## src/rtl/dec_lut_gate.sv

```systemverilog
// Programmable N_IN-input gate: one-hot decode of in_data picks one bit of a
// 2^N_IN-entry truth table that can be reloaded serially. Optional readback under CFG_READBACK_EN.
module dec_lut_gate #(
   parameter int N_IN       = 2,
   parameter int RESET_MODE = 0
) (
   input  logic                 clk,
   input  logic                 rst_n,
   input  logic                 cfg_start,
   input  logic                 cfg_bit,
   input  logic                 cfg_bit_vld,
   output logic                 cfg_busy,
   output logic                 cfg_done,
`ifdef CFG_READBACK_EN
   output logic                 cfg_rd_bit,
`endif
   input  logic                 in_vld,
   input  logic [N_IN-1:0]      in_data,
   output logic                 in_rdy,
   output logic [(1<<N_IN)-1:0] onehot_o,
   output logic                 out_vld,
   output logic                 out_data
);

   localparam int D  = 1 << N_IN;
   localparam int CW = $clog2(D) + 1;

   function automatic logic [D-1:0] reset_tbl();
      logic [D-1:0] t;
      t = '0;
      for (int k = 0; k < D; k++) begin
         case (RESET_MODE)
            0:       t[k] = (k != D-1);
            1:       t[k] = (k == 0);
            2:       t[k] = (k == D-1);
            3:       t[k] = (k != 0);
            4:       t[k] = ^k;
            default: t[k] = 1'b0;
         endcase
      end
      return t;
   endfunction

   localparam logic [D-1:0] RST_TBL = reset_tbl();

   typedef enum logic {RUN, LOAD} state_t;

   state_t         state, state_nxt;
   logic [CW-1:0]  cnt;
   logic [D-1:0]   shadow, shadow_nxt, tbl;
   logic           accept, last, xfer;
   logic [1:0]     vld_pipe;

   assign accept = (state == LOAD) && cfg_bit_vld;
   assign last   = accept && (cnt == CW'(D-1));
   assign xfer   = in_vld && in_rdy;

   always_ff @(posedge clk or negedge rst_n) begin
      if (!rst_n) state <= RUN;
      else        state <= state_nxt;
   end

   always_comb begin
      state_nxt = state;
      case (state)
         RUN:     if (cfg_start) state_nxt = LOAD;
         LOAD:    if (last)      state_nxt = RUN;
         default: state_nxt = RUN;
      endcase
   end

   always_comb begin
      in_rdy   = (state == RUN);
      cfg_busy = (state == LOAD);
   end

   // Commit includes the bit arriving on the final edge, so merge it here.
   always_comb begin
      shadow_nxt = shadow;
      if (accept) shadow_nxt[cnt[CW-2:0]] = cfg_bit;
   end

   always_ff @(posedge clk or negedge rst_n) begin
      if (!rst_n) begin
         cnt      <= '0;
         shadow   <= '0;
         tbl      <= RST_TBL;
         cfg_done <= 1'b0;
      end else begin
         cfg_done <= last;
         if (state == RUN && cfg_start) begin
            cnt <= '0;
         end else if (accept) begin
            shadow <= shadow_nxt;
            cnt    <= cnt + CW'(1);
         end
         if (last) tbl <= shadow_nxt;
      end
   end

`ifdef CFG_READBACK_EN
   always_ff @(posedge clk or negedge rst_n) begin
      if (!rst_n)      cfg_rd_bit <= 1'b0;
      else if (accept) cfg_rd_bit <= tbl[cnt[CW-2:0]];
   end
`endif

   // Stage 1 decodes, stage 2 evaluates against whatever table is active then.
   always_ff @(posedge clk or negedge rst_n) begin
      if (!rst_n) begin
         vld_pipe <= '0;
         onehot_o <= '0;
         out_data <= 1'b0;
      end else begin
         vld_pipe <= {vld_pipe[0], xfer};
         onehot_o <= xfer ? ({{(D-1){1'b0}}, 1'b1} << in_data) : '0;
         if (vld_pipe[0]) out_data <= |(onehot_o & tbl);
      end
   end

   assign out_vld = vld_pipe[1];

endmodule

```

## config.mk

```make
export PLATFORM = asap7
export DESIGN_NAME = dec_lut_gate
export DESIGN_NICKNAME = d
export VERILOG_FILES = /design/src/rtl/dec_lut_gate.sv
export SDC_FILE = /design/constraint.sdc
export NUM_CORES = 1
export LEC_CHECK = 0
export BUFFER_PORTS_ARGS = -buffer_cell BUFx2_ASAP7_75t_R
export CORE_ASPECT_RATIO = 1.1
export CORE_MARGIN = 2
export CORE_UTILIZATION = 40
export CORNER = WC
export CTS_CLUSTER_DIAMETER = 25
export CTS_CLUSTER_SIZE = 10
export DETAILED_ROUTE_END_ITERATION = 7
export PLACE_DENSITY_LB_ADDON = 0.1
export REMOVE_ABC_BUFFERS = 1
export SETUP_SLACK_MARGIN = 10.0
export SKIP_LAST_GASP = 1
export SYNTH_ARGS = -nofsm -noshare
export SYNTH_HDL_FRONTEND = slang
export SYNTH_SLANG_ARGS = --single-unit
```

## constraint.sdc

```tcl
# times in ps, capacitances in fF
create_clock -name clk -period 370 [get_ports clk]
set_clock_uncertainty 5 [all_clocks]
set_input_delay 111 -clock clk [delete_from_list [all_inputs] [get_ports clk]]
set_output_delay 111 -clock clk [all_outputs]
set_load 3 [all_outputs]
```

==> impl_metrics.py, run 1 <==
metrics = {
    "flow_run": {
        "drv_cap": 0,
    },
    "placement": {
        "dp_hpwl_um": 177,
        "place_congestion": 0.488,
        "port_buffers": 16,
    },
    "critical_path": {
        "worstPathRequired_ps": 254,
        "cp_max_fo": 3,
        "arrival_ps": 254,
        "slowest_stage": "DFFASRHQNx1",
        "crit_family": "flip-flops",
        "endpoint_kind": "output pin",
        "crit_type": "flip-flop to output pin",
        "rrSetupSlack_ps": 34,
        "crit_chain": "BUFx3, INVx3, BUFx6f",
        "r2r_cells": 5,
        "worstSetupStartpointType": "flip-flop",
        "worstReg2RegStart": "cfg_busy$_DFF_PN0_",
        "slowest_delay_ps": 105,
        "r2r-end": "shadow[2]$_DFFE_PN0P_",
        "cp_num_buf_inv": 3,
    },
    "timing": {
        "hold_viol_final": 0,
        "fin_crit_sh_pct": 100,
        "whs_ps": 43.6,
        "drv_slew": 0,
        "worst_slew_pin_slew_ps": 131,
        "final.min_clock_period_ps": 370,
        "rsz0062_at_grt": "true",
        "finalSetupViolCount": 1,
        "relSlewSlack_pct": 59.0,
        "fmax_mhz": 2700,
        "tns_ps": -0.0798,
        "worst_slack_ps": -0.0798,
    },
    "detailed_routing": {
        "postRouteAntennaNets": 0,
        "wirelength_um": 214,
        "drt_iter0_markers": 20,
        "drt-m2-wl_um": 80,
        "wl_per_cell_um": 1.27,
        "post-route-drc-count": 0,
        "drt-vias-per-instance": 4.92,
        "firstDrtPassIters": 4,
        "route.m3.wl_um": 107,
        "m4_length_um": 18,
        "via_count": 832,
    },
    "pwr": {
        "power.density_mw_per_mm2": 11300,
        "p_int_mw": 0.117,
        "p_seq_share_pct": 42.8,
        "leakage_nw": 152,
        "p_clk_share_pct": 12.4,
        "p_comb_share_pct": 44.8,
        "switchingPower_mw": 0.0691,
        "swShare_pct": 37.0,
        "power_mw": 0.187,
        "worst_ir_drop_vdd_uv": 5870,
    },
    "run_status": {
        "status": "complete, but fails checks",
        "violations": "setup timing",
    },
    "global_route": {
        "grt-ovfl-total": 0,
        "track_usage_pct": 3.00,
        "grt_pass1_vias": 803,
        "grt_pass1_wl_um": 361,
        "grt_max_degree": 20,
    },
    "logic_synthesis": {
        "synth.most_common_cell": "DFFASRHQNx1",
        "ys_ff_latch": 19,
        "syn_area_um2": 12.4,
        "synth_warnings": 1,
        "synth_flop_cell": "DFFASRHQNx1",
        "netlist_instances": 81,
        "synth_area_leaders": "DFFASRHQNx1 58%, INVx1 5.3%, AND3x1 4.9%",
        "async_flop_share_pct": 100,
        "avgSynthCellArea_um2": 0.154,
        "synth_common_cells": "19 x DFFASRHQNx1, 15 x INVx1, 7 x AND3x1",
        "synth_top_area_share_pct": 57.9,
        "ys_types": 23,
        "post-synth-top-area-cell": "DFFASRHQNx1",
        "yosysSeqAreaShare_pct": 57.9,
    },
    "cts": {
        "clkLatencyLatePin_ps": 68,
        "numCtsBuffers": 3,
        "path_clk_slew_ps": 54,
        "cts_max_level": 1,
        "cts_tree": "built",
        "cts.sinks": 19,
        "clk_path_buf_depth": 2,
        "cts_root_buf": "BUFx2",
    },
    "layout": {
        "syn_to_final_growth_pct": 32.5,
        "diodes": 0,
        "layout-drive-gt1-share_pct": 33.9,
        "fin_nets": 136,
    },
    "hold_path": {
        "hold_path_class": "input pin to async pin",
    },
    "floorplan": {
        "row_count": 21,
        "die_x_um": 9.32,
        "die-area_um2": 91.7,
        "dieHeight_um": 9.85,
        "core_area_um2": 29.7,
        "initial_core_util_pct": 41.9,
        "ios": 17,
    },
}
==> cell families (layout without fill, tap and decap cells) <==
kind of cell	after synthesis	in the layout	share of synthesized area [%]
compound gates	15	15	13.1
other cells	1	19	0.352
buf+inv	20	48	9.50
simple gates	26	26	19.1
flops	19	19	57.9
==> flip-flops by register name, summed over array words and instances, names as in the netlist <==
| signal | cells |
|---|---|
| cfg_busy | 1 |
| cfg_done | 1 |
| cnt | 3 |
| onehot_o | 4 |
| out_data | 1 |
| shadow | 3 |
| tbl | 4 |
| vld_pipe | 2 |
==> worst reg2reg max path: stages, from the launching register on <==
cell,delay [ps]
DFFASRHQNx1,105
BUFx3,42
BUFx2,41
OR4x1,69
NAND2x1,20
OA21x2,34
==> timing repair <==
action,CTS,global route
cloned,0,0
hold buffers,0,0
pin swaps,0,0
endpoints found under the setup margin,2,6
setup buffers,2,4
resized for setup,5,0
==> power groups by stage <==
stage	Sequential [mW]	Clock, mW	Combinational, mW
after floorplan	0.0841	0	0.0556
after global placement	0.0816	0	0.0775
after detailed placement	0.0817	0	0.0774
after CTS	0.0803	0.0238	0.0834
after global routing	0.0811	0.0252	0.0884
final	0.0799	0.0232	0.0836
==> per-stage QoR <==
stage | setup WS (ps) | area (µm²) | util [%] | cells
2_1_floorplan | -3.90 | 12.9 | - | 96
3_3_place_gp | 10.3 | 15.6 | 52.6 | 159
3_5_place_dp | 5.42 | 15.6 | 52.6 | 159
4_1_cts | -1.58 | 16.2 | 54.5 | 165
5_1_grt | -10.7 | 16.5 | 55.5 | 169
6_report | -0.0798 | 16.5 | 55.5 | 169
==> area by class of cell <==
| class | instances | area, µm² |
|---|---|---|
| timing repair buffer | 27 | 2.07 |
| clock inverter | 1 | 0.0875 |
| fill | 171 | 13.2 |
| sequential | 19 | 7.20 |
| multi-input combinational | 41 | 4.01 |
| tap | 42 | 1.22 |
| inverter | 17 | 0.831 |
| clock buffer | 3 | 0.219 |
| tie | 19 | 0.831 |
==> worst max path at each step <==
stage	slack [ps]	endpoint	from	cells after the start
2_1_floorplan	-4	tbl[1]$_DFFE_PN1P_	cfg_busy$_DFF_PN0_	3
3_3_place_gp	10	cnt[2]$_DFFE_PN0P_	cfg_bit_vld	6
3_5_place_dp	5	cnt[2]$_DFFE_PN0P_	cfg_bit_vld	6
4_1_cts	-2	cfg_busy	cfg_busy$_DFF_PN0_	3
5_1_grt	-11	cfg_busy	cfg_busy$_DFF_PN0_	3
6_report	-0.08	cfg_busy	cfg_busy$_DFF_PN0_	3
==> per-layer routing <==
metal | vias to the layer above | global-route usage (%) | share of wire [%]
M1 | 334 | - | -
M2 | 450 | 6.45 | 37
M3 | 37 | 5.58 | 50
M4 | 11 | 1.49 | 8.4
M5 | 0 | 1.19 | 3.3
M6 | 0 | 0 | 0
M7 | - | 0 | 0
==> cell usage in the layout (no fill, tap or decap), types with 4 or more instances in the layout <==
cell,count
OA21x2,4
AND2x2,4
TIEHIx1,19
AO21x1,4
AND3x1,7
INVx1,15
DFFASRHQNx1,19
BUFx2,27
(Power assumes the default switching activity.)
==> inputs of run 2 (changes only) <==
--- a/config.mk
+++ b/config.mk
@@ -13,6 +13,7 @@
 export CTS_CLUSTER_DIAMETER = 25
 export CTS_CLUSTER_SIZE = 10
 export DETAILED_ROUTE_END_ITERATION = 7
+export MAX_ROUTING_LAYER = M5
 export PLACE_DENSITY_LB_ADDON = 0.1
 export REMOVE_ABC_BUFFERS = 1
 export SETUP_SLACK_MARGIN = 10.0
==> run 2 against run 1 <==
  * The flow now finishes without violations
  * Via count grew 1.7%
  * Cell area is 0.53% higher
  * Fmax is essentially flat
  * Hold slack lost 1.2 ps
  * Clock power is essentially flat
  * Critical endpoint unchanged
==> impl_metrics.py, run 2 (synthesis results as in run 1) <==
metrics = {
    "detailed_routing": {
        "postRouteAntennaNets": 0,
        "m4_length_um": 18,
        "wirelength_um": 220,
        "drt-vias-per-instance": 5.01,
        "post-route-drc-count": 0,
        "firstDrtPassIters": 4,
        "route.m3.wl_um": 105,
        "drt-m2-wl_um": 82,
        "via_count": 846,
        "drt_iter0_markers": 20,
        "wl_per_cell_um": 1.30,
    },
    "layout": {
        "diodes": 0,
        "multi_input_area_um2": 4.01,
        "fin_cells": 169,
        "fillers": 180,
        "top_regs": "onehot_o (4), tbl (4)",
        "layout_commonest_cell": "BUFx2",
        "syn_to_final_growth_pct": 33.2,
        "seq_area_um2": 7.20,
        "layout-drive-gt1-share_pct": 33.9,
        "final_cell_mix": "27 x BUFx2, 19 x DFFASRHQNx1, 19 x TIEHIx1",
        "fin_nets": 136,
    },
    "timing": {
        "fmax_mhz": 2700,
        "fin_crit_sh_pct": 99.9,
        "relSlewSlack_pct": 59.1,
        "final.min_clock_period_ps": 370,
        "worst_slew_pin_slew_ps": 131,
        "finalSetupViolCount": 0,
        "hold_viol_final": 0,
        "drv_slew": 0,
        "rsz0062_at_grt": "true",
    },
    "critical_path": {
        "worstReg2RegStart": "cfg_busy$_DFF_PN0_",
        "crit_type": "flip-flop to output pin",
        "cp_max_fo": 3,
        "crit_path_end": "cfg_busy",
        "worstPathRequired_ps": 254,
        "r2r-end": "shadow[2]$_DFFE_PN0P_",
        "worstSetupStartpointType": "flip-flop",
        "arrival_ps": 254,
        "endpoint_kind": "output pin",
        "rrSetupSlack_ps": 29,
        "startpoint": "cfg_busy$_DFF_PN0_",
        "r2r_cells": 5,
    },
    "floorplan": {
        "core_area_um2": 29.7,
        "ios": 17,
        "die_x_um": 9.32,
        "row_count": 21,
        "dieHeight_um": 9.85,
        "die-area_um2": 91.7,
        "initial_core_util_pct": 41.9,
    },
    "cts": {
        "cts_hold_buffers": 0,
        "cts_max_level": 1,
        "cts_tree": "built",
        "clk_path_buf_depth": 2,
        "clkLatencyLatePin_ps": 69,
        "cts.sinks": 19,
        "numCtsBuffers": 3,
        "cts_root_buf": "BUFx2",
        "path_clk_slew_ps": 54,
    },
    "placement": {
        "dp_hpwl_um": 175,
        "port_buffers": 16,
        "place_congestion": 0.519,
        "place_inst": 159,
    },
    "global_route": {
        "grt_pass1_vias": 814,
        "grt_pass1_wl_um": 370,
        "grt-ovfl-total": 0,
        "track_usage_pct": 4.08,
        "grt_max_degree": 20,
    },
    "pwr": {
        "worst_ir_drop_vdd_uv": 6050,
        "leakage_nw": 155,
        "power.density_mw_per_mm2": 11400,
        "power_mw": 0.189,
    },
    "run_status": {
        "status": "complete, no violations",
    },
    "flow_run": {
        "drv_cap": 0,
    },
    "hold_path": {
        "hold_path_class": "input pin to async pin",
    },
}
-- run 2: worst min-delay path by stage --
stage / cells past startpoint / end / slack (ps)
global route: 1 / vld_pipe[1]$_DFF_PN0_ / 41
detailed placement: 1 / vld_pipe[1]$_DFF_PN0_ / 74
CTS: 1 / vld_pipe[1]$_DFF_PN0_ / 42
finish: 1 / vld_pipe[1]$_DFF_PN0_ / 42
floorplan: 0 / tbl[0]$_DFFE_PN1P_ / 63
global placement: 1 / vld_pipe[1]$_DFF_PN0_ / 74
-- run 2: routing by layer --
layer	part of all wire, %	global-route usage, %	vias to the layer above
M7	0	-	-
M6	0	-	0
M5	6.8	1.80	0
M4	8.2	1.49	16
M3	48	5.58	45
M2	37	6.61	451
M1	-	-	334
-- run 2: through the flow --
step                setup slack, ps  TNS (ps)  area (µm²)  hold slack (ps)  util [%]
finish                        0.206         0        16.6             42.4      55.8
floorplan                     -3.90     -7.80        12.9             63.2         -
detailed placement             6.57         0        15.6             74.4      52.6
global placement               10.3         0        15.6             74.1      52.6
global route                  -12.4     -22.5        16.6             40.7      55.8
CTS                           -2.20     -3.45        16.3             42.2      54.8
-- run 2: cell type report --
type,count,area share [%]
clock inverters,1,0.528
multi-input cells,41,24.2
flip-flops and latches,19,43.5
repair buffers,27,12.9
inverters,17,5.19
clock buffers,3,1.32
well taps,42,7.39
tie cells,19,5.02
-- run 2: report_power, final --
| group | total, mW | leakage, nW | internal, mW | switching, mW |
|---|---|---|---|---|
| combinational | 0.0857 | 107 | 0.0431 | 0.0425 |
| clock | 0.0234 | 4.24 | 0.00770 | 0.0157 |
| sequential | 0.0802 | 44.3 | 0.0680 | 0.0122 |
-- run 2: worst max-delay path, cell delays in order (launching register included) --
cell	delay, ps
DFFASRHQNx1	110
BUFx6f	40
INVx5	11
BUFx6f	23
-- run 2: what timing repair did --
item,CTS,global route
hold endpoints to repair,0,0
setup buffers,2,4
resized for setup,8,0
pin swaps,0,0
endpoints found under the setup margin,2,6
==> inputs of run 3 (changes only) <==
--- a/config.mk
+++ b/config.mk
@@ -6,6 +6,7 @@
 export NUM_CORES = 1
 export LEC_CHECK = 0
 export BUFFER_PORTS_ARGS = -buffer_cell BUFx2_ASAP7_75t_R
+export CAP_MARGIN = 40
 export CORE_ASPECT_RATIO = 1.1
 export CORE_MARGIN = 2
 export CORE_UTILIZATION = 40
==> constraint.sdc (replaced) <==
# times in ps, capacitances in fF
create_clock -name clk -period 350 [get_ports clk]
set_clock_uncertainty 5 [all_clocks]
set_input_delay 105 -clock clk [delete_from_list [all_inputs] [get_ports clk]]
set_output_delay 105 -clock clk [all_outputs]
set_load 3 [all_outputs]
==> run 3 against run 2 <==
  * The run now ends with setup timing unresolved
  * Die area unchanged
  * Largest cell class unchanged
  * Non-clock buffer count increased by 7
  * Combinational power is 12% higher
==> impl_metrics.py, run 3 (synthesis results as in run 1) <==
metrics = {
    "run_status": {
        "status": "complete, but fails checks",
        "violations": "setup timing",
    },
    "timing": {
        "finalSetupViolCount": 2,
        "fmax_mhz": 2730,
        "worst_slew_pin_slew_ps": 131,
        "final.min_clock_period_ps": 366,
        "worst_slack_ps": -16.3,
        "hold_viol_final": 0,
        "relSlewSlack_pct": 59.0,
        "drv_slew": 0,
        "rsz0062_at_grt": "true",
        "tns_ps": -28.5,
        "fin_crit_sh_pct": 105,
    },
    "critical_path": {
        "worstReg2RegStart": "cfg_busy$_DFF_PN0_",
        "endpoint_kind": "output pin",
        "cp_max_fo": 4,
        "crit_chain": "BUFx3, INVx3, BUFx6f",
        "r2r_cells": 5,
        "startpoint": "cfg_busy$_DFF_PN0_",
        "worstSetupStartpointType": "flip-flop",
        "worstPathRequired_ps": 240,
        "slowest_delay_ps": 106,
        "arrival_ps": 256,
        "crit_type": "flip-flop to output pin",
        "rrSetupSlack_ps": 15,
        "slowest_stage": "DFFASRHQNx1",
    },
    "layout": {
        "final_cell_mix": "28 x BUFx2, 19 x DFFASRHQNx1, 19 x TIEHIx1",
        "final_area_um2": 17.1,
        "layout_commonest_cell": "BUFx2",
        "seq_area_um2": 7.20,
        "layout-drive-gt1-share_pct": 37.3,
        "syn_to_final_growth_pct": 37.3,
        "top_regs": "onehot_o (4), tbl (4)",
        "fin_nets": 143,
        "fillers": 160,
        "diodes": 0,
        "multi_input_area_um2": 4.01,
    },
    "global_route": {
        "grt_max_degree": 20,
        "grt-ovfl-total": 0,
        "track_usage_pct": 3.97,
        "grt_pass1_vias": 849,
        "grt_pass1_wl_um": 366,
    },
    "hold_path": {
        "hold_path_class": "input pin to async pin",
    },
    "flow_run": {
        "drv_cap": 0,
    },
    "pwr": {
        "power.density_mw_per_mm2": 12000,
        "worst_ir_drop_vdd_uv": 6290,
        "leakage_nw": 166,
    },
    "detailed_routing": {
        "wirelength_um": 222,
        "wl_per_cell_um": 1.26,
        "post-route-drc-count": 0,
        "via_count": 879,
        "drt-vias-per-instance": 4.99,
        "firstDrtPassIters": 2,
        "drt_iter0_markers": 60,
        "postRouteAntennaNets": 0,
    },
    "cts": {
        "cts_tree": "built",
        "clk_path_buf_depth": 2,
        "cts_root_buf": "BUFx2",
        "clkLatencyLatePin_ps": 68,
        "cts_hold_buffers": 0,
        "path_clk_slew_ps": 55,
        "numCtsBuffers": 3,
        "cts.sinks": 19,
        "cts_max_level": 1,
    },
    "floorplan": {
        "dieHeight_um": 9.85,
        "row_count": 21,
        "die-area_um2": 91.7,
        "die_x_um": 9.32,
        "core_area_um2": 29.7,
        "ios": 17,
        "initial_core_util_pct": 41.9,
    },
    "placement": {
        "place_congestion": 0.539,
        "place_area_um2": 15.8,
        "dp_hpwl_um": 175,
        "port_buffers": 16,
    },
}
run 3: area by class of cell:
cell class                 count  area share (%)
multi-input combinational     41            23.5
tap                           42            7.17
inverter                      17            4.87
sequential                    19            42.2
clock buffer                   3            1.28
timing repair buffer          34            15.6
tie                           19            4.87
clock inverter                 1           0.512
run 3: through the flow:
stage | instances | power, mW | utilization (%) | hold slack, ps | setup WS, ps
after detailed placement | 161 | 0.170 | 53.1 | 76.3 | -1.57
after global routing | 176 | 0.213 | 57.5 | 36.1 | -27.2
final | 176 | 0.205 | 57.5 | 36.3 | -16.3
after CTS | 172 | 0.202 | 56.4 | 37.7 | -17.9
after global placement | 161 | 0.170 | 53.1 | 73.8 | 0.344
after floorplan | 96 | 0.148 | - | 57.2 | -23.9
run 3: repair_timing:
item | CTS | global route
setup buffers | 7 | 5
setup endpoints to repair | 7 | 9
resized for setup | 8 | 2
pin swaps | 0 | 2
run 3: where the power goes:
group          leakage, nW  switching, mW  internal, mW
registers             44.3         0.0129        0.0719
clock network         4.24         0.0164       0.00813
logic                  117         0.0462        0.0496
run 3: worst paths after layout:
| path | to |
|---|---|
| setup / recovery | cfg_busy |
| hold / removal | vld_pipe[1]$_DFF_PN0_ |
| setup reg to reg | shadow[2]$_DFFE_PN0P_ |
| hold reg to reg | vld_pipe[1]$_DFF_PN0_ |
| max in group asynchronous | tbl[1]$_DFFE_PN1P_ |
| min in group clk | onehot_o[3]$_DFF_PN0_ |
run 3: critical path, delay by kind of cell (launching register included):
family                 cells  cell delay, ps
buffers and inverters      3              81
flip-flops                 1             106
run 3: routing by layer:
metal	global-route usage, %	vias to the layer above	routed length (µm)
M6	-	0	0
M3	6.07	46	112
M5	1.45	0	11
M2	6.00	474	78
M1	-	348	-
M4	1.36	11	21
M7	-	-	0
